--- config.mk ---
export PLATFORM = asap7
export DESIGN_NAME = fetch_stage
export DESIGN_NICKNAME = d
export VERILOG_FILES = /design/src/rtl/stage.sv /design/src/rtl/fetch_fifo.sv /design/src/rtl/fetch_stage.sv
export SDC_FILE = /design/constraint.sdc
export NUM_CORES = 1
export LEC_CHECK = 0
export ABC_AREA = 0
export BUFFER_PORTS_ARGS = -buffer_cell BUFx2_ASAP7_75t_R
export CORE_MARGIN = 1.2
export CORE_UTILIZATION = 53
export CORNER = TC
export DETAILED_ROUTE_END_ITERATION = 8
export HOLD_SLACK_MARGIN = 3.0
export PLACE_DENSITY = 0.81
export SYNTH_ARGS = -nofsm -noshare
export SYNTH_HDL_FRONTEND = slang
export SYNTH_SLANG_ARGS = --single-unit
export TNS_END_PERCENT = 30
--- constraint.sdc ---
# times in ps, capacitances in fF
create_clock -name clk -period 530 [get_ports clk]
set_clock_uncertainty 20 [all_clocks]
set_input_delay 53 -clock clk [delete_from_list [all_inputs] [get_ports clk]]
set_output_delay 53 -clock clk [all_outputs]
set_load 5 [all_outputs]
--- src/rtl/stage.sv ---
// stage: types and constants shared by the front-end pipeline stages.
package stage;

   localparam int unsigned FETCH_ADDR_WIDTH = 32;
   localparam int unsigned PC_WIDTH         = FETCH_ADDR_WIDTH - 2;
   localparam int unsigned INSN_WIDTH       = 32;
   localparam int unsigned FETCH_DEPTH      = 2;

   typedef logic [PC_WIDTH-1:0]   pc_t;
   typedef logic [INSN_WIDTH-1:0] insn_t;

   // One fetched instruction handed to the Read stage; addr is a word address.
   typedef struct packed {
      logic  valid;
      pc_t   addr;
      insn_t insn;
   } InsnBundle;

endpackage

--- src/rtl/fetch_fifo.sv ---
// fetch_fifo: small synchronous FIFO with push/pop/flush and an occupancy count.
// Read data is the current head (show-ahead); flush empties it in one cycle.
module fetch_fifo #(
   parameter int unsigned WIDTH = 32,
   parameter int unsigned DEPTH = 2,
   localparam int unsigned AW   = (DEPTH > 1) ? $clog2(DEPTH) : 1,
   localparam int unsigned CW   = $clog2(DEPTH + 1)
) (
   input  logic             clk,
   input  logic             rst,
   input  logic             i_push,
   input  logic             i_pop,
   input  logic             i_flush,
   input  logic [WIDTH-1:0] i_data,
   output logic [WIDTH-1:0] o_data,
   output logic             o_empty,
   output logic [CW-1:0]    o_count
);

   logic [WIDTH-1:0] r_mem [DEPTH];
   logic [AW-1:0]    r_wr_ptr;
   logic [AW-1:0]    r_rd_ptr;
   logic [CW-1:0]    r_count;

   function automatic logic [AW-1:0] next_ptr(input logic [AW-1:0] p);
      if (p == AW'(DEPTH - 1)) return '0;
      return p + AW'(1);
   endfunction

   assign o_data  = r_mem[r_rd_ptr];
   assign o_empty = (r_count == '0);
   assign o_count = r_count;

   // Storage write; data needs no reset since count gates visibility.
   always_ff @(posedge clk) begin
      if (i_push && !i_flush) r_mem[r_wr_ptr] <= i_data;
   end

   // Pointer and occupancy bookkeeping.
   always_ff @(posedge clk or posedge rst) begin
      if (rst) begin
         r_wr_ptr <= '0;
         r_rd_ptr <= '0;
         r_count  <= '0;
      end else if (i_flush) begin
         r_wr_ptr <= '0;
         r_rd_ptr <= '0;
         r_count  <= '0;
      end else begin
         if (i_push) r_wr_ptr <= next_ptr(r_wr_ptr);
         if (i_pop)  r_rd_ptr <= next_ptr(r_rd_ptr);
         if (i_push && !i_pop)      r_count <= r_count + CW'(1);
         else if (i_pop && !i_push) r_count <= r_count - CW'(1);
      end
   end

   // Callers must never overflow or underflow the queue.
   always_ff @(posedge clk) begin
      if (!rst && !i_flush) begin
         assert (!(i_push && !i_pop && r_count == CW'(DEPTH)));
         assert (!(i_pop && r_count == '0));
      end
   end

endmodule

--- src/rtl/fetch_stage.sv ---
// fetch_stage: program counter, in-order instruction memory requests and
// response buffering in front of the Read stage, with stall and redirect.
`ifndef MSG
`define MSG(LVL, ARGS)
`endif

module fetch_stage
   import stage::*;
#(
   parameter int unsigned           ADDR_WIDTH = stage::FETCH_ADDR_WIDTH,
   parameter logic [ADDR_WIDTH-1:0] RESET_ADDR = '0,
   parameter int unsigned           DEPTH      = stage::FETCH_DEPTH
) (
   input  logic                  clk,
   input  logic                  rst,
   input  logic                  stall,
   input  logic                  redirect_valid,
   input  logic [ADDR_WIDTH-3:0] redirect_addr,
   output logic                  req_valid,
   input  logic                  req_ready,
   output logic [ADDR_WIDTH-3:0] req_addr,
   input  logic                  rsp_valid,
   input  logic [31:0]           rsp_data,
   output stage::InsnBundle      stage_out_insn
);

   localparam int unsigned     PW       = ADDR_WIDTH - 2;
   localparam int unsigned     CW       = $clog2(DEPTH + 1);
   localparam int unsigned     BW       = PW + INSN_WIDTH;
   localparam logic [PW-1:0]   RESET_PC = RESET_ADDR[ADDR_WIDTH-1:2];

   logic [PW-1:0]         r_pc;
   logic [CW-1:0]         r_outstanding;
   logic [CW-1:0]         r_kill_cnt;
   InsnBundle             r_out;

   logic                  w_credit;
   logic                  w_issue;
   logic                  w_rsp_live;
   logic                  w_out_load;
   logic                  w_buf_pop;
   logic [PW-1:0]         w_aq_head;
   logic                  w_aq_empty;
   logic [CW-1:0]         w_aq_count;
   logic [BW-1:0]         w_buf_head;
   logic                  w_buf_empty;
   logic [CW-1:0]         w_buf_count;
   logic [PW-1:0]         w_buf_addr;
   logic [INSN_WIDTH-1:0] w_buf_insn;

   // Outstanding requests (killed ones included) plus buffered responses
   // may never exceed DEPTH, so the buffer cannot overflow.
   assign w_credit   = ({1'b0, r_outstanding} + {1'b0, w_buf_count}) < (CW+1)'(DEPTH);
   assign req_valid  = !rst && !redirect_valid && w_credit;
   assign req_addr   = r_pc;
   assign w_issue    = req_valid && req_ready;

   // A response is live only when no wrong-path responses remain ahead of it.
   assign w_rsp_live = rsp_valid && (r_kill_cnt == '0) && !redirect_valid;

   assign w_out_load = !stall || !r_out.valid;
   assign w_buf_pop  = w_out_load && !w_buf_empty && !redirect_valid;
   assign w_buf_addr = w_buf_head[BW-1:INSN_WIDTH];
   assign w_buf_insn = w_buf_head[INSN_WIDTH-1:0];

   assign stage_out_insn = r_out;

   fetch_fifo #(
      .WIDTH (PW),
      .DEPTH (DEPTH)
   ) u_addr_q (
      .clk     (clk),
      .rst     (rst),
      .i_push  (w_issue),
      .i_pop   (w_rsp_live),
      .i_flush (redirect_valid),
      .i_data  (r_pc),
      .o_data  (w_aq_head),
      .o_empty (w_aq_empty),
      .o_count (w_aq_count)
   );

   fetch_fifo #(
      .WIDTH (BW),
      .DEPTH (DEPTH)
   ) u_rsp_buf (
      .clk     (clk),
      .rst     (rst),
      .i_push  (w_rsp_live),
      .i_pop   (w_buf_pop),
      .i_flush (redirect_valid),
      .i_data  ({w_aq_head, rsp_data}),
      .o_data  (w_buf_head),
      .o_empty (w_buf_empty),
      .o_count (w_buf_count)
   );

   // Program counter: redirect wins, otherwise advance on each accepted request.
   always_ff @(posedge clk or posedge rst) begin
      if (rst)                 r_pc <= RESET_PC;
      else if (redirect_valid) r_pc <= redirect_addr;
      else if (w_issue)        r_pc <= r_pc + PW'(1);
   end

   // Requests in flight; issue and response in the same cycle cancel out.
   // No issue can happen in a redirect cycle, so this covers redirect too.
   always_ff @(posedge clk or posedge rst) begin
      if (rst) begin
         r_outstanding <= '0;
      end else begin
         case ({w_issue, rsp_valid})
            2'b10:   r_outstanding <= r_outstanding + CW'(1);
            2'b01:   r_outstanding <= r_outstanding - CW'(1);
            default: r_outstanding <= r_outstanding;
         endcase
      end
   end

   // Wrong-path responses still to be discarded; a response arriving in the
   // redirect cycle is itself discarded, so it is not counted.
   always_ff @(posedge clk or posedge rst) begin
      if (rst)                                  r_kill_cnt <= '0;
      else if (redirect_valid)                  r_kill_cnt <= r_outstanding - CW'(rsp_valid);
      else if (rsp_valid && r_kill_cnt != '0)   r_kill_cnt <= r_kill_cnt - CW'(1);
   end

   // Output register toward Read: holds under stall, cleared by redirect.
   always_ff @(posedge clk or posedge rst) begin
      if (rst) begin
         r_out <= '0;
      end else if (redirect_valid) begin
         r_out.valid <= 1'b0;
      end else if (w_out_load) begin
         if (!w_buf_empty) begin
            r_out.valid <= 1'b1;
            r_out.addr  <= PC_WIDTH'(w_buf_addr);
            r_out.insn  <= w_buf_insn;
            `MSG(5, ("FETCH: addr=%h op=%h", {w_buf_addr, 2'b00}, w_buf_insn));
         end else begin
            r_out.valid <= 1'b0;
         end
      end
   end

   // Memory protocol and internal bookkeeping invariants.
   always_ff @(posedge clk) begin
      if (!rst) begin
         assert (!(rsp_valid && r_outstanding == '0));
         assert (!(w_rsp_live && w_aq_empty));
         assert (({1'b0, w_aq_count} + {1'b0, r_kill_cnt}) == {1'b0, r_outstanding});
      end
   end

endmodule

--- asap7_excerpts/config.mk ---
# Some lines of asap7/config.mk
# A value set with ?= is a default, which the design's own settings replace.
export DONT_USE_CELLS          = *x1p*_ASAP7* *xp*_ASAP7*
export DONT_USE_CELLS          += SDF* ICG*
export MIN_ROUTING_LAYER       ?= M2
export MIN_CLK_ROUTING_LAYER   ?= M4
export MAX_ROUTING_LAYER       ?= M7
--- asap7_excerpts/tech.lef ---
# Some lines of asap7/lef/asap7_tech_1x_201209.lef
LAYER M2
  TYPE ROUTING ;
  DIRECTION HORIZONTAL ;
  WIDTH 0.018 ;
  PITCH 0.045 0.036 ;
END M2
LAYER M3
  TYPE ROUTING ;
  DIRECTION VERTICAL ;
  PITCH 0.036 ;
  WIDTH 0.018 ;
END M3
LAYER M4
  TYPE ROUTING ;
  DIRECTION HORIZONTAL ;
  PITCH 0.048 ;
  WIDTH 0.024 ;
END M4
LAYER M5
  TYPE ROUTING ;
  DIRECTION VERTICAL ;
  PITCH 0.048 ;
  WIDTH 0.024 ;
END M5
LAYER M6
  TYPE ROUTING ;
  DIRECTION HORIZONTAL ;
  PITCH 0.064 ;
  WIDTH 0.032 ;
END M6
LAYER M7
  TYPE ROUTING ;
  DIRECTION VERTICAL ;
  PITCH 0.064 ;
  WIDTH 0.032 ;
  TYPE ROUTING ;
  DIRECTION VERTICAL ;
END M7
# Some lines of asap7/lef/asap7sc7p5t_28_R_1x_220121a.lef
SITE asap7sc7p5t
  CLASS CORE ;
  SIZE 0.054 BY 0.270 ;
END asap7sc7p5t
--- asap7_excerpts/setRC.tcl ---
# Some lines of asap7/setRC.tcl
# Resistance in kohm and capacitance in fF, per um of wire. Final timing uses extracted values instead.
set_layer_rc -layer M2 -resistance 4.62311E-02 -capacitance 1.84542E-01
set_layer_rc -layer M3 -resistance 3.63251E-02 -capacitance 1.53955E-01
set_layer_rc -layer M4 -resistance 2.03083E-02 -capacitance 1.89434E-01
set_layer_rc -layer M5 -resistance 1.93005E-02 -capacitance 1.71593E-01
set_layer_rc -layer M6 -resistance 1.18619E-02 -capacitance 1.76146E-01
set_layer_rc -layer M7 -resistance 1.25311E-02 -capacitance 1.47030E-01
set_wire_rc -signal -resistance 3.23151E-02 -capacitance 1.73323E-01
set_wire_rc -clock -resistance 5.13971E-02 -capacitance 1.44549E-01
--- asap7_excerpts/cells.lib ---
/* Parts of the Liberty data used for synthesis and timing (excerpt, values as in the source). It
   holds, for a selection of cell families, the type with the most instances after synthesis (run
   1). Some cells of the worst setup path after layout (run 1) are included. Some of that path's
   arcs have their delay table, with only the index points near the path's slews and loads. Of an
   arc's conditions, only those that set its delay on the path are kept. All files have the units
   and conditions of the first. Other cells, attributes and tables are omitted. */
/* asap7/lib/NLDM/asap7sc7p5t_AO_RVT_TT_nldm_211120.lib.gz */
library (asap7sc7p5t_AO_RVT_TT_nldm_211120) {
  delay_model : table_lookup;
  capacitive_load_unit (1,ff);
  leakage_power_unit : "1pW";
  time_unit : "1ps";
  voltage_unit : "1V";
  input_threshold_pct_fall : 50;
  input_threshold_pct_rise : 50;
  nom_temperature : 25;
  nom_voltage : 0.7;
  output_threshold_pct_fall : 50;
  output_threshold_pct_rise : 50;
  slew_lower_threshold_pct_fall : 10;
  slew_lower_threshold_pct_rise : 10;
  slew_upper_threshold_pct_fall : 90;
  slew_upper_threshold_pct_rise : 90;
  operating_conditions (PVT_0P7V_25C) {
    process : 1;
    temperature : 25;
    voltage : 0.7;
  }
  lu_table_template (delay_template_7x7_x1) {
    variable_1 : input_net_transition;
    variable_2 : total_output_net_capacitance;
  }
  cell (AO21x1_ASAP7_75t_R) {
    area : 0.08748;
    leakage_power () {
      value : 121.333;
    }
    pin (Y) {
      direction : output;
      function : "(A1 * A2) + (B)";
    }
    pin (A1) {
      direction : input;
      capacitance : 0.556025;
    }
    pin (A2) {
      direction : input;
      capacitance : 0.57002;
    }
    pin (B) {
      direction : input;
      capacitance : 0.570737;
    }
  }
  cell (AO221x1_ASAP7_75t_R) {
    area : 0.1458;
    pin (Y) {
      direction : output;
      function : "(A1 * A2) + (B1 * B2) + (C)";
      timing () {
        related_pin : "B1";
        timing_sense : positive_unate;
        timing_type : combinational;
        when : "(A1 * !A2 * B2 * !C)";
        cell_fall (delay_template_7x7_x1) {
          index_1 ("5, 10, 20");
          index_2 ("0.72, 1.44, 2.88");
          values ( \
            "26.8855, 30.4785, 36.3988", \
            "28.1389, 31.7204, 37.649", \
            "30.8034, 34.3809, 40.309" \
          );
        }
      }
    }
    pin (A1) {
      direction : input;
      capacitance : 0.47191;
    }
    pin (A2) {
      direction : input;
      capacitance : 0.437606;
    }
    pin (B1) {
      direction : input;
      capacitance : 0.517836;
    }
    pin (B2) {
      direction : input;
      capacitance : 0.484954;
    }
    pin (C) {
      direction : input;
      capacitance : 0.481658;
    }
  }
}
/* asap7/lib/NLDM/asap7sc7p5t_INVBUF_RVT_TT_nldm_220122.lib.gz */
library (asap7sc7p5t_INVBUF_RVT_TT_nldm_211120) {
  lu_table_template (delay_template_7x7_x1) {
    variable_1 : input_net_transition;
    variable_2 : total_output_net_capacitance;
  }
  cell (BUFx2_ASAP7_75t_R) {
    area : 0.0729;
    pin (Y) {
      direction : output;
      function : "A";
      timing () {
        related_pin : "A";
        timing_sense : positive_unate;
        timing_type : combinational;
        cell_fall (delay_template_7x7_x1) {
          index_1 ("10, 20");
          index_2 ("1.44, 2.88");
          values ( \
            "20.1543, 23.2247", \
            "23.8343, 26.8191" \
          );
        }
      }
    }
    pin (A) {
      direction : input;
      capacitance : 0.534279;
    }
  }
  cell (INVx1_ASAP7_75t_R) {
    area : 0.04374;
    leakage_power () {
      value : 51.1588;
    }
    pin (Y) {
      direction : output;
      function : "!A";
      timing () {
        related_pin : "A";
        timing_sense : negative_unate;
        timing_type : combinational;
        cell_fall (delay_template_7x7_x1) {
          index_1 ("20, 40, 80, 160");
          index_2 ("2.88, 5.76");
          values ( \
            "18.4017, 27.697", \
            "24.5832, 35.049", \
            "33.1966, 47.1425", \
            "44.3655, 63.7283" \
          );
        }
      }
    }
    pin (A) {
      direction : input;
      capacitance : 0.619928;
    }
  }
}
/* asap7/lib/NLDM/asap7sc7p5t_SEQ_RVT_TT_nldm_220123.lib */
library (asap7sc7p5t_SEQ_RVT_TT_nldm_220123) {
  cell (DFFHQNx1_ASAP7_75t_R) {
    area : 0.2916;
    leakage_power () {
      value : 229.737;
    }
    pin (QN) {
      direction : output;
      function : "IQN";
    }
    pin (CLK) {
      direction : input;
      capacitance : 0.474736;
    }
    pin (D) {
      direction : input;
      capacitance : 0.558822;
    }
    ff (IQN,IQNN) {
      clocked_on : "CLK";
      next_state : "!D";
    }
  }
}
/* asap7/lib/NLDM/asap7sc7p5t_SIMPLE_RVT_TT_nldm_211120.lib.gz */
library (asap7sc7p5t_SIMPLE_RVT_TT_nldm_211120) {
  lu_table_template (delay_template_7x7_x1) {
    variable_1 : input_net_transition;
    variable_2 : total_output_net_capacitance;
  }
  cell (OR5x1_ASAP7_75t_R) {
    area : 0.11664;
    pin (Y) {
      direction : output;
      function : "(A) + (B) + (C) + (D) + (E)";
      timing () {
        related_pin : "A";
        timing_sense : positive_unate;
        timing_type : combinational;
        cell_fall (delay_template_7x7_x1) {
          index_1 ("20, 40");
          index_2 ("1.44, 2.88");
          values ( \
            "44.2094, 51.4692", \
            "49.4377, 56.6735" \
          );
        }
      }
    }
    pin (A) {
      direction : input;
      capacitance : 0.516661;
    }
    pin (B) {
      direction : input;
      capacitance : 0.469667;
    }
    pin (C) {
      direction : input;
      capacitance : 0.468006;
    }
    pin (D) {
      direction : input;
      capacitance : 0.468636;
    }
    pin (E) {
      direction : input;
      capacitance : 0.505944;
    }
  }
}
After elaboration in Yosys (flattened, before gate mapping)
Memories as Yosys holds them, arrays and structs flattened.
Index checks and enable logic that the tools add are counted.
{"block": "word_totals", "rom_bits": 0, "ff_bits": 103, "memories": 2, "latch_bits": 0, "input_bits": 68, "ram_bits": 184, "word_cells": 105, "output_inout_bits": 94}
{"block": "op_classes", "n_mux": 44, "reduce_logical": 31, "mul": 0, "magnitude_cmp": 1, "n_div": 0, "shift": 0, "eq_ne": 2, "add_sub_neg": 12, "n_bitwise": 2}
{"name": "u_rsp_buf.r_mem", "depth": 2, "width": 62, "rd": 1, "rd_ports_with_merged_regs": 0, "wr": 1, "line_no": "fetch_fifo.sv:20", "rtl": "logic [WIDTH-1:0] r_mem [DEPTH];"}
{"name": "u_addr_q.r_mem", "depth": 2, "width": 30, "rd": 1, "rd_ports_with_merged_regs": 0, "wr": 1, "line_no": "fetch_fifo.sv:20"}
{"cell": "2-to-1 mux 63 bit", "n": 1}
{"cell": "2-to-1 mux 62 bit", "n": 1}
{"cell": "2-to-1 mux 30 bit", "n": 2}
{"cell": "2-to-1 mux 1 bit", "n": 34}
{"cell": "adder 30 x 1 -> 30 bit, second input constant", "n": 1}
{"cell": "nonzero test 2 bit", "n": 7}
{"cell": "logical AND 1 bit", "n": 12}
{"cell": "2-to-1 mux 2 bit", "n": 5}
{"cell": "zero test 1 bit", "n": 7}
{"cell": "subtractor 2 x 1 -> 2 bit, second input constant", "n": 3}
{"cell": "adder 1 bit, second input constant", "n": 4}
{"cell": "adder 2 x 1 -> 2 bit, second input constant", "n": 2}
{"cell": "zero test 2 bit", "n": 2}
{"cell": "one-hot mux 2 bit (2 select lines)", "n": 1}
{"cell": "adder 2 x 2 -> 3 bit", "n": 1}
{"cell": "< comparator 3 x 2 -> 1 bit, second input constant", "n": 1}
{"cell": "AND reduction 3 bit", "n": 1}
{"cell": "nonzero test 3 bit", "n": 1}
{"cell": "equality test 2 x 1 -> 1 bit, second input constant", "n": 1}
{"cell": "equality test 2 bit, second input constant", "n": 1}
{"cell": "NOT 1 bit", "n": 2}
{"cell": "subtractor 2 x 1 -> 2 bit", "n": 1}
{"cell": "logical OR 1 bit", "n": 1}

Logic depth before layout (Yosys ltp)
Gate-level depths: netlist (run 1).
{"block": "depth", "depth_word": 9, "depth_mapped": 7, "ltp_nobuf": 5}

By module
From an unflattened synthesis (run 1), not the netlist that was laid out.
{"block": "hier_totals", "cells_unflattened": 1469, "hier_area_um2": 194.453}
{"mod": "fetch_fifo (u_rsp_buf)", "cells_each": 629, "instances": 1, "area_each_um2": 80.890}
{"mod": "fetch_stage", "cells_each": 520, "instances": 1, "area_each_um2": 72.375}
{"mod": "fetch_fifo (u_addr_q)", "cells_each": 320, "instances": 1, "area_each_um2": 41.188}

Worst setup path after synthesis (run 1)
OpenSTA, ideal clock, no wires.
{"block": "synth_timing", "path_type": "in2reg", "from": "in rst", "to": "mem u_addr_q.r_mem[0][12] (netlist name)", "arrival_time_ps": 571.4, "setup_slack_ps": -81.5, "path_stages": 6, "path_buffers": 1, "path_cell_list": "INVx1 > AND5x1 > NAND2x1 > BUFx2 > NAND2x1 > OA21x2"}
{"block": "synth_between", "elab_chain_len": 7}
{"element": "start: declaration", "line_no": "fetch_stage.sv:15", "rtl": "input logic rst,"}
{"element": "zero test 1 bit (no source line)"}
{"element": "logical AND 1 bit"}
{"element": "logical AND 1 bit", "line_no": "fetch_stage.sv:54", "rtl": "assign req_valid = !rst && !redirect_valid && w_credit;"}
{"element": "logical AND 1 bit", "line_no": "fetch_stage.sv:56", "rtl": "assign w_issue = req_valid && req_ready;"}
{"element": "logical AND 1 bit", "line_no": "fetch_fifo.sv:36", "rtl": "if (i_push && !i_flush) r_mem[r_wr_ptr] <= i_data;"}
{"element": "2-to-1 mux 1 bit", "line_no": "fetch_fifo.sv:36"}
{"element": "2-to-1 mux 1 bit (not written as such)", "line_no": "fetch_fifo.sv:36"}
{"element": "end: declaration", "line_no": "fetch_fifo.sv:20"}
No other way between the ends.

Worst setup path in the final report (run 1)
{"block": "layout_timing", "from": "reg u_rsp_buf.r_count[1], in the netlist u_rsp_buf.o_count[1]", "to": "reg r_pc[13], in the netlist req_addr[13]"}
{"block": "layout_between", "elab_chain_len": 5}
{"element": "start: declaration", "line_no": "fetch_fifo.sv:23", "rtl": "logic [CW-1:0] r_count;"}
{"element": "start signal: assignment", "line_no": "fetch_fifo.sv:52", "rtl": "if (i_push && !i_pop) r_count <= r_count + CW'(1);"}
{"element": "start signal: assignment", "line_no": "fetch_fifo.sv:53", "rtl": "else if (i_pop && !i_push) r_count <= r_count - CW'(1);"}
{"element": "adder 2 x 2 -> 3 bit", "line_no": "fetch_stage.sv:53", "rtl": "assign w_credit = ({1'b0, r_outstanding} + {1'b0, w_buf_count}) < (CW+1)'(DEPTH);"}
{"element": "< comparator 3 x 2 -> 1 bit", "line_no": "fetch_stage.sv:53"}
{"element": "logical AND 1 bit", "line_no": "fetch_stage.sv:54"}
{"element": "logical AND 1 bit", "line_no": "fetch_stage.sv:56"}
{"element": "nonzero test 2 bit (no source line)"}
{"element": "end signal: assignment", "line_no": "fetch_stage.sv:101", "rtl": "else if (redirect_valid) r_pc <= redirect_addr;"}
{"element": "end signal: assignment", "line_no": "fetch_stage.sv:102", "rtl": "else if (w_issue) r_pc <= r_pc + PW'(1);"}
{"element": "end: declaration", "line_no": "fetch_stage.sv:32", "rtl": "logic [PW-1:0] r_pc;"}
No other way between the ends.
A chain may end at the register's enable or synchronous reset.

Cells and area after synthesis (run 1), for the excerpt's cell types
{"cell": "AO21x1", "n": 225, "area_um2": 19.683}
{"cell": "INVx1", "n": 200, "area_um2": 8.748}
{"cell": "DFFHQNx1", "n": 184, "area_um2": 53.654}
{"cell": "BUFx2", "n": 90, "area_um2": 6.561}
{"cell": "AO221x1", "n": 9, "area_um2": 1.312}
{"cell": "OR5x1", "n": 7, "area_um2": 0.816}
{"cell": "other types (23)", "n": 677, "area_um2": 94.843}
{"cell": "all cells", "n": 1392, "area_um2": 185.618}

Cell delays on the worst setup path of the routed design (run 1)
With extracted wires. A load is pins plus wire; the timer also models wire resistance, so a delay can differ from the table's value at that load.
{"block": "layout_launch", "path_type": "reg2reg", "launch_clock_arrival_ps": 94.9}
{"cell": "DFFASRHQNx1", "arc": "CLK->QN", "edge_in_out": "rise->rise", "wire_delay_in_ps": 0.0, "input_slew_ps": 16.2, "output_load_fF": 5.05, "arc_delay_ps": 78.9}
{"cell": "INVx1", "arc": "A->Y", "edge_in_out": "rise->fall", "wire_delay_in_ps": 1.0, "input_slew_ps": 60.1, "output_load_fF": 3.49, "arc_delay_ps": 31.3}
{"cell": "OR5x1", "arc": "A->Y", "edge_in_out": "fall->fall", "wire_delay_in_ps": 0.2, "input_slew_ps": 37.7, "output_load_fF": 1.87, "arc_delay_ps": 51.0}
{"cell": "BUFx3", "arc": "A->Y", "edge_in_out": "fall->fall", "wire_delay_in_ps": 0.1, "input_slew_ps": 25.2, "output_load_fF": 33.37, "arc_delay_ps": 57.3}
{"cell": "AND2x2", "arc": "B->Y", "edge_in_out": "fall->fall", "wire_delay_in_ps": 3.4, "input_slew_ps": 87.2, "output_load_fF": 16.89, "arc_delay_ps": 66.7}
{"cell": "AO21x1", "arc": "B->Y", "edge_in_out": "fall->fall", "wire_delay_in_ps": 2.5, "input_slew_ps": 68.3, "output_load_fF": 0.83, "arc_delay_ps": 33.8}
{"cell": "AO221x1", "arc": "B1->Y", "edge_in_out": "fall->fall", "wire_delay_in_ps": 0.1, "input_slew_ps": 12.5, "output_load_fF": 0.67, "arc_delay_ps": 28.5}
{"cell": "BUFx2", "arc": "A->Y", "edge_in_out": "fall->fall", "wire_delay_in_ps": 0.1, "input_slew_ps": 12.4, "output_load_fF": 0.69, "arc_delay_ps": 19.4}
{"block": "layout_capture", "arrival_time_ps": 469.5, "t_required_ps": 595.7, "setup_slack_ps": 126.2}

==> run metrics, run 1 <==
GRT overflow=0; FMAX=2480 MHz; Inst Count DP=1714; port bufs=161; final std cells w/o fill=1962; Global Route Usage Sum=0.101; Final Hold Violating Endpoints=0; DRT iter0 DRCs=301; Cell Area, Synth=186 um^2; Syn. warnings=1; Clock Path Buffers=3; Synth cell types=29; clock power share=0.183; CTS Buf Count=35; M4 WL=425 um; Initial Util=0.543; sum of net half-perimeters after detailed placement=2.36 mm; Post-CTS Resized=0; Die Wd=21.1 um; WP data arrival=469 ps; DR vias=13642; share of cells above drive strength 1=0.375; Core Rows=68; Synth Area per Inst=0.133 um^2; final instance area=223 um^2; worst slack, placed=142 ps; post-CTS setup buffers=0; ANT cells=0; first-pass GRT wire length=6.15 mm; core area=342 um^2; top cell type's share of synthesized area=0.289; worst hold margin=8.83 ps; final period utilization=0.762; I/O pins=162; Pint=1.88 mW; Crit. End Element=flop; Crit path required time=596 ps; clock-pin slew of the registers on the worst-case setup and hold paths=16 ps; Seq pwr share=0.451; area grow syn2layout=19.9%; H-tree levels=2; Nets=1867; Max transition margin=0.307; final setup vio count=0; Switching Share=0.325; critical path class=flop to flop; Post-synth ARST share=0.359; Post-DRT Antenna Nets=0; vias in the first global route=12567; Die Span Y=21.1 um; TNS Setup=0 ps; hold buffer count at cts=176; crit path launch type=flop; vias per cell=6.95; Avg WL per Cell=1.95 um; Psw=0.907 mW; maximum vdd drop=3010 uV; CTS tree=built; RSZ-0062 raised after global routing=false; fin worst setup slack=126 ps; layout filler cell count=1678; final max-slew violation count=0; Seq cells post-synth=287; DR pass1 iterations=4; CTS Sinks=287; DRT Wirelength=3.83 mm; WL M3=1.82 mm; Clock Latency Late Sink=95 ps; M2 wire length=1.48 mm; Post-Synthesis Cells=1392; Pwr Density=12500 nW/um^2; Final GP Congestion=0.537; dpl cell area=201 um^2; Logic pwr share=0.365; Seq/Total Area, Yosys=0.499; HP Class=input pin to flop; DRC Markers=0; status=complete, no violations; min cycle time layout=404 ps; crit path max fanout=40; Least-Margin Pin Slew=222 ps; Leak=176 nW; die area=446 um^2; Root Driver=BUFx4; dominant cell type by area after synthesis=DFFHQNx1; Max-Cap Viols=0; largest net degree at the start of global routing=125; leading post-synthesis cells by cell area=DFFHQNx1, DFFASRHQNx1, AO21x1, NAND2x1, OA21x2; Synth Flop Type=DFFHQNx1
==> sequential cells by signal (all words and copies together) (netlist names) <==
signal / cells
u_rsp_buf.r_mem: 124
r_outstanding: 2
u_rsp_buf.r_rd_ptr: 1
u_addr_q.r_mem: 60
u_addr_q.r_wr_ptr: 1
u_rsp_buf.r_wr_ptr: 1
req_addr: 30
u_rsp_buf.o_count: 2
r_kill_cnt: 2
stage_out_insn: 63
u_addr_q.r_rd_ptr: 1
==> routing by layer <==
layer | share of wire | track usage | up-vias
M6 | 0.0013 | 0 | 0
M2 | 0.39 | 0.246 | 7363
M5 | 0.025 | 0.0178 | 2
M3 | 0.48 | 0.200 | 860
M7 | 0 | 0 | -
M4 | 0.11 | 0.0278 | 128
M1 | - | - | 5289
==> synthesized netlist by cell type (10+ instances only) <==
cell type and n:
OR2x2 10, NOR2x1 81, DFFASRHQNx1 103, AO32x1 13, OR3x1 50, DFFHQNx1 184
NAND2x1 127, OA211x2 71, INVx1 200, OA21x2 94, AO21x1 225, BUFx2 90
AND2x2 75
==> final timing paths <==
check / startpoint / endpoint / slack [ps] / depth (start not counted)
max: u_rsp_buf.o_count[1] / req_addr[13] / 126 / 7
min: stall / u_rsp_buf.o_count[1] / 9 / 5
max reg2reg: u_rsp_buf.o_count[1] / req_addr[13] / 126 / 7
min reg2reg: u_rsp_buf.r_mem[0][41] / u_rsp_buf.r_mem[0][41] / 45 / 2
max in group asynchronous: rst / stage_out_insn[5] / 394 / 5
min in group asynchronous: rst / r_outstanding[1] / 39 / 5
==> power groups by stage <==
stage | clock [mW] | sequential (mW) | combinational, mW
3_5_place_dp | 0 | 1.28 | 0.958
2_1_floorplan | 0 | 1.26 | 0.803
3_3_place_gp | 0 | 1.28 | 0.945
4_1_cts | 0.514 | 1.26 | 1.02
5_1_grt | 0.537 | 1.27 | 1.07
6_report | 0.511 | 1.26 | 1.02
==> critical path, cell delays in order (launching register included) <==
cell and delay [ps]:
DFFASRHQNx1 79, INVx1 31, OR5x1 51, BUFx3 57
AND2x2 67, AO21x1 34, AO221x1 29, BUFx2 19
==> through the flow <==
stage / total power, mW / utilization
2_1_floorplan: 2.07 / -
3_3_place_gp: 2.22 / 0.587
3_5_place_dp: 2.24 / 0.587
4_1_cts: 2.79 / 0.649
5_1_grt: 2.88 / 0.651
6_report: 2.79 / 0.651
==> cell type report <==
type | count | area [um^2] | area share
Clock buffer | 58 | 8.09 | 0.0364
Multi-Input combinational cell | 812 | 77.3 | 0.347
Tie cell | 103 | 4.51 | 0.0202
Timing Repair Buffer | 360 | 26.8 | 0.120
Clock inverter | 6 | 0.437 | 0.00197
Inverter | 200 | 8.81 | 0.0396
Sequential cell | 287 | 92.7 | 0.416
Tap cell | 136 | 3.97 | 0.0178
==> layout by cell type (no fill, tap or decap), types with 4 or more instances in the layout <==
master	n
BUFx8	31
OAI21x1	4
BUFx4	6
BUFx3	10
AO221x1	9
OA211x2	71
BUFx2	360
OA21x2	94
AND4x1	9
AND2x2	75
AND5x1	4
TIEHIx1	103
BUFx6f	4
INVx3	8
INVx1	198
OR5x1	7
OR4x1	5
AND3x1	7
DFFHQNx1	184
XNOR2x2	7
OR2x2	10
AO22x1	7
AO21x1	225
BUFx10	4
NAND2x1	127
AO32x1	13
OR3x1	50
NOR2x1	81
DFFASRHQNx1	103
==> logic make-up (layout without fill, tap and decap cells) <==
family,after synthesis,count (layout),synth area share
AO/OA/AOI/OAI,426,426,0.227
XOR/XNOR,8,8,0.00691
buffers and inverters,292,624,0.0840
flip-flops,287,287,0.499
other,1,103,0.000236
AND/OR/NAND/NOR,378,378,0.182
Note: power is estimated with default switching activity, not from simulation.
==> run 2: changes to the inputs <==
==> constraint.sdc (replaced) <==
# times in ps, capacitances in fF
create_clock -name clk -period 331 [get_ports clk]
set_clock_uncertainty 20 [all_clocks]
set_input_delay 33.1 -clock clk [delete_from_list [all_inputs] [get_ports clk]]
set_output_delay 33.1 -clock clk [all_outputs]
set_load 5 [all_outputs]
==> run 2 against run 1 <==
Clock-buffer cell count increased by 4. Largest cell class unchanged. Critical path depth decreased by 2. Via count increased by 3.3%. The flow now finishes with violations (negative setup slack). Critical path type unchanged.
==> run metrics, run 2 (synthesis gave the netlist of run 1 again) <==
status=finished, violations left; failing checks=negative setup slack; Global Route Usage Sum=0.103; Die Wd=21.1 um; Post-DRT Antenna Nets=0; port bufs=161; DRC Markers=0; clock-pin slew of the registers on the worst-case setup and hold paths=16 ps; Root Driver=BUFx4; final instance area=232 um^2; vias in the first global route=13040; Inst Count DP=1736; r2r startpoint=req_addr[11]; Clock Path Buffers=3; Worst Min Path Start=redirect_addr[19]; min cycle time layout=331 ps; Avg WL per Cell=1.91 um; DR vias=14093; DRT Wirelength=3.92 mm; Final GP Congestion=0.538; crit path max fanout=12; critical path class=flop to flop; FMAX=3020 MHz; final setup vio count=1; first-pass GRT wire length=6.32 mm; Initial Util=0.543; largest net degree at the start of global routing=125; fin worst setup slack=-0.109 ps; crit path launch type=flop; sum of net half-perimeters after detailed placement=2.29 mm; vias per cell=6.86; final period utilization=1.00; CTS Sinks=287; H-tree levels=2; CTS tree=built; most common cell after layout, fill and taps aside=BUFx2; die area=446 um^2; worst hold margin=7.67 ps; core area=342 um^2; Nets=1962; crit path from=req_addr[11]; Clock Latency Late Sink=94 ps; worst slack, placed=-5.97 ps; Pwr Density=19700 nW/um^2; RSZ-0062 raised after global routing=true; Max transition margin=0.362; dpl cell area=203 um^2; area grow syn2layout=25.0%; CTS Buf Count=36; final std cells w/o fill=2055; HP Class=input pin to flop; Least-Margin Pin Slew=204 ps; GRT overflow=0; Leak=189 nW; Biggest register=u_rsp_buf.r_mem; DR pass1 iterations=4; I/O pins=162; ANT cells=0; Core Rows=68; most frequent cells in the layout=BUFx2, AO21x1, INVx1; final max-slew violation count=0; Crit path required time=395 ps; share of cells above drive strength 1=0.410; DRT iter0 DRCs=366; Die Span Y=21.1 um; Max-Cap Viols=0; Crit. End Element=flop; maximum vdd drop=5440 uV; WP data arrival=395 ps; Final Hold Violating Endpoints=0; max reg flops=124
==> run 2: changes by cell type in the layout (fill, tap and decap cells not counted), sizes merged <==
cell,previous run,this run
BUF,418,516
INV,206,201
==> run 2: metal layers <==
metal | vias up | part of all wire | wire length, um | GRT usage
M3 | 916 | 0.48 | 1880 | 0.210
M6 | 0 | 0 | 0 | 0
M1 | 5477 | - | - | -
M2 | 7562 | 0.37 | 1460 | 0.246
M5 | 0 | 0.027 | 105 | 0.0202
M4 | 138 | 0.12 | 471 | 0.0266
M7 | - | 0 | 0 | 0
==> run 2: path summary, 6_finish.rpt <==
path                                               end  slack [ps]  cells after the start
worst max-delay path                      req_addr[15]        -0.1                      5
worst min-delay path                      req_addr[19]           8                      6
worst max register to register            req_addr[15]        -0.1                      5
worst min register to register  u_rsp_buf.r_mem[0][41]          45                      2
max in group asynchronous           stage_out_insn[22]         204                      6
min in group asynchronous             r_outstanding[0]          18                      6
==> run 2: power breakdown <==
| part | leakage, nW | internal (mW) | total, mW | switching [mW] |
|---|---|---|---|---|
| Clock | 11.8 | 0.502 | 0.864 | 0.361 |
| Combinational | 118 | 0.829 | 1.70 | 0.869 |
| Sequential | 59.0 | 1.77 | 2.01 | 0.237 |
==> run 2: layout make-up <==
type | count | area [um^2]
inverters | 200 | 8.82
repair buffers | 454 | 35.0
fillers | 1649 | 110
well taps | 136 | 3.97
multi-input cells | 812 | 77.8
tie cells | 103 | 4.51
clock buffers | 62 | 9.04
clock inverters | 1 | 0.0437
flip-flops and latches | 287 | 92.7
==> run 2: worst max-delay path, cell delays in order (launching register included) <==
cell and delay (ps):
DFFASRHQNx1 66, OR5x1 58, OR3x2 57, OR3x2 52, OA211x2 36, AO221x1 31
==> run 2: what timing repair did <==
action	CTS	global route
hold buffers	251	1
gates cloned	0	1
resized for setup	3	7
setup buffers	0	3
setup endpoints to repair	9	29
pin swaps	0	2
hold endpoints to repair	208	1
==> run 2: per-stage QoR <==
| stage | power (mW) | setup TNS (ps) | utilization |
|---|---|---|---|
| 3_5_place_dp | 3.60 | -26.5 | 0.595 |
| 2_1_floorplan | 3.31 | 0 | - |
| 5_1_grt | 4.72 | -5.46 | 0.678 |
| 3_3_place_gp | 3.57 | -12.3 | 0.595 |
| 4_1_cts | 4.55 | 0 | 0.675 |
| 6_report | 4.57 | -0.109 | 0.678 |
==> run 3: changes to the inputs <==
--- a/config.mk
+++ b/config.mk
@@ -8,11 +8,11 @@
 export ABC_AREA = 0
 export BUFFER_PORTS_ARGS = -buffer_cell BUFx2_ASAP7_75t_R
 export CORE_MARGIN = 1.2
-export CORE_UTILIZATION = 53
+export CORE_UTILIZATION = 60
 export CORNER = TC
 export DETAILED_ROUTE_END_ITERATION = 8
 export HOLD_SLACK_MARGIN = 3.0
-export PLACE_DENSITY = 0.81
+export PLACE_DENSITY = 0.86
 export SYNTH_ARGS = -nofsm -noshare
 export SYNTH_HDL_FRONTEND = slang
 export SYNTH_SLANG_ARGS = --single-unit
==> constraint.sdc (replaced) <==
# times in ps, capacitances in fF
create_clock -name clk -period 420 [get_ports clk]
set_clock_uncertainty 20 [all_clocks]
set_input_delay 42 -clock clk [delete_from_list [all_inputs] [get_ports clk]]
set_output_delay 42 -clock clk [all_outputs]
set_load 5 [all_outputs]
==> run 3 against run 2 <==
The flow now finishes without violations. Clock-buffer cell count is 3 lower. Setup slack better by 46 ps. Sequential cell count stayed put. Register-to-register slack improved by 46 ps. Utilization increased by 6.9 points. Cell count shrank 2.9%. Critical path depth rose by 1. First-iteration DRC count is 18% lower. Via count down 0.82%. Sequential share of layout area up 1.1 points. Combinational power fell by 24%. Largest cell class unchanged.
==> run metrics, run 3 (synthesis gave the netlist of run 1 again) <==
status=complete, no violations; crit path launch type=flop; crit path from=req_addr[4]; Leak=180 nW; Seq pwr share=0.451; HP Class=input pin to flop; R2R depth=6; first-pass GRT wire length=6.18 mm; Switching Share=0.324; final period utilization=0.891; critical path class=flop to flop; post-CTS setup buffers=0; final max-slew violation count=0; M4 WL=488 um; Pwr Density=15600 nW/um^2; vias per cell=7.00; Die Span Y=20.0 um; Biggest register=u_rsp_buf.r_mem; area grow syn2layout=21.7%; Core Rows=64; DRT Wirelength=3.82 mm; r2r startpoint=req_addr[4]; CTS tree=built; crit path max fanout=12; M2 wire length=1.36 mm; I/O pins=162; most common cell after layout, fill and taps aside=BUFx2; Global Route Usage Sum=0.113; most frequent cells in the layout=BUFx2, AO21x1, INVx1; CTS Sinks=287; Root Driver=BUFx4; Least-Margin Pin Slew=189 ps; DRT iter0 DRCs=300; GRT overflow=0; Pint=2.39 mW; fin util=0.747; Final GP Congestion=0.532; share of cells above drive strength 1=0.389; Final Hold Violating Endpoints=0; WP data arrival=439 ps; Crit. End Element=flop; DR pass1 iterations=4; maximum vdd drop=3970 uV; ANT cells=0; sum of net half-perimeters after detailed placement=2.23 mm; Crit path required time=485 ps; RSZ-0062 raised after global routing=false; Initial Util=0.614; WL M3=1.87 mm; final std cells w/o fill=1996; port bufs=161; Logic pwr share=0.368; DRC Markers=0; Avg WL per Cell=1.91 um; Tot Pwr=3.53 mW; max reg flops=124; Clock Path Buffers=3; H-tree levels=2; die area=400 um^2; TNS Setup=0 ps; Clock Latency Late Sink=92 ps; Die Wd=20.0 um; largest net degree at the start of global routing=125; Post-CTS Resized=0; FMAX=2670 MHz; Inst Count DP=1711; clock-pin slew of the registers on the worst-case setup and hold paths=15 ps; Post-DRT Antenna Nets=0; min cycle time layout=374 ps; Psw=1.14 mW; Max transition margin=0.409; Max-Cap Viols=0; Worst setup endpoint=req_addr[15]; DR vias=13977; final setup vio count=0; Worst R2R End=req_addr[15]; R2R Setup Slk=46 ps; clock power share=0.181; vias in the first global route=12947; CTS Buf Count=35; Nets=1913; core area=302 um^2
run 3: cell types whose count changed in the layout (fill, tap and decap cells not counted), moves of 3 or more:
cell    change
NOR2x1      +6
NOR2x2      -6
BUFx2      -28
BUFx3      -15
BUFx6f      -3
run 3: final cells by class:
cell class / instances / area, um^2
tie cells: 103 / 4.51
multi-input cells: 812 / 77.3
well taps: 128 / 3.73
clock inverters: 1 / 0.0729
fillers: 1380 / 76.5
clock buffers: 59 / 8.37
flip-flops and latches: 287 / 92.7
inverters: 200 / 8.81
repair buffers: 406 / 30.4
run 3: metal layers:
metal  vias up  share of wire  GRT usage
M7           -              0          0
M2        7387           0.36      0.262
M1        5377              -          -
M6           0              0          0
M4         120           0.13     0.0299
M5           0          0.026     0.0221
M3        1093           0.49      0.233
run 3: power groups by stage:
stage               logic [mW]  registers [mW]  clock network, mW
floorplan                 1.01            1.59                  0
global placement          1.19            1.61                  0
detailed placement        1.21            1.61                  0
CTS                       1.29            1.59              0.642
global route              1.37            1.61              0.668
finish                    1.30            1.59              0.640
run 3: how the worst min path moves through the flow:
stage,cells after the start,end,slack [ps],startpoint
after floorplan,1,u_rsp_buf.r_mem[1][0],30,rsp_data[0]
after global placement,2,u_rsp_buf.r_mem[0][42],44,u_rsp_buf.r_mem[0][42]
after detailed placement,2,u_rsp_buf.r_mem[0][24],45,u_rsp_buf.r_mem[0][24]
after CTS,5,u_rsp_buf.r_mem[1][22],3,rsp_data[22]
after global routing,5,req_addr[17],3,redirect_addr[17]
final,5,u_rsp_buf.r_mem[0][22],7,rsp_data[22]
run 3: critical path: stages (launching register included):
cell and delay [ps]:
DFFASRHQNx1 74, OR3x1 56, OR3x1 69, OR3x1 57, OA211x2 39, AO221x1 30, BUFx2 19
run 3: repair_timing:
action                                  CTS  global route
endpoints found under the setup margin    0             0
hold buffers                            222             3
hold endpoints to repair                204             4
run 3: through the flow:
step	instance area, um^2	setup WS [ps]	hold slack, ps
2_1_floorplan	190	51.9	30.2
3_3_place_gp	201	78.0	44.5
3_5_place_dp	201	72.8	44.5
4_1_cts	226	53.4	3.15
5_1_grt	226	39.5	3.01
6_report	226	46.0	7.49
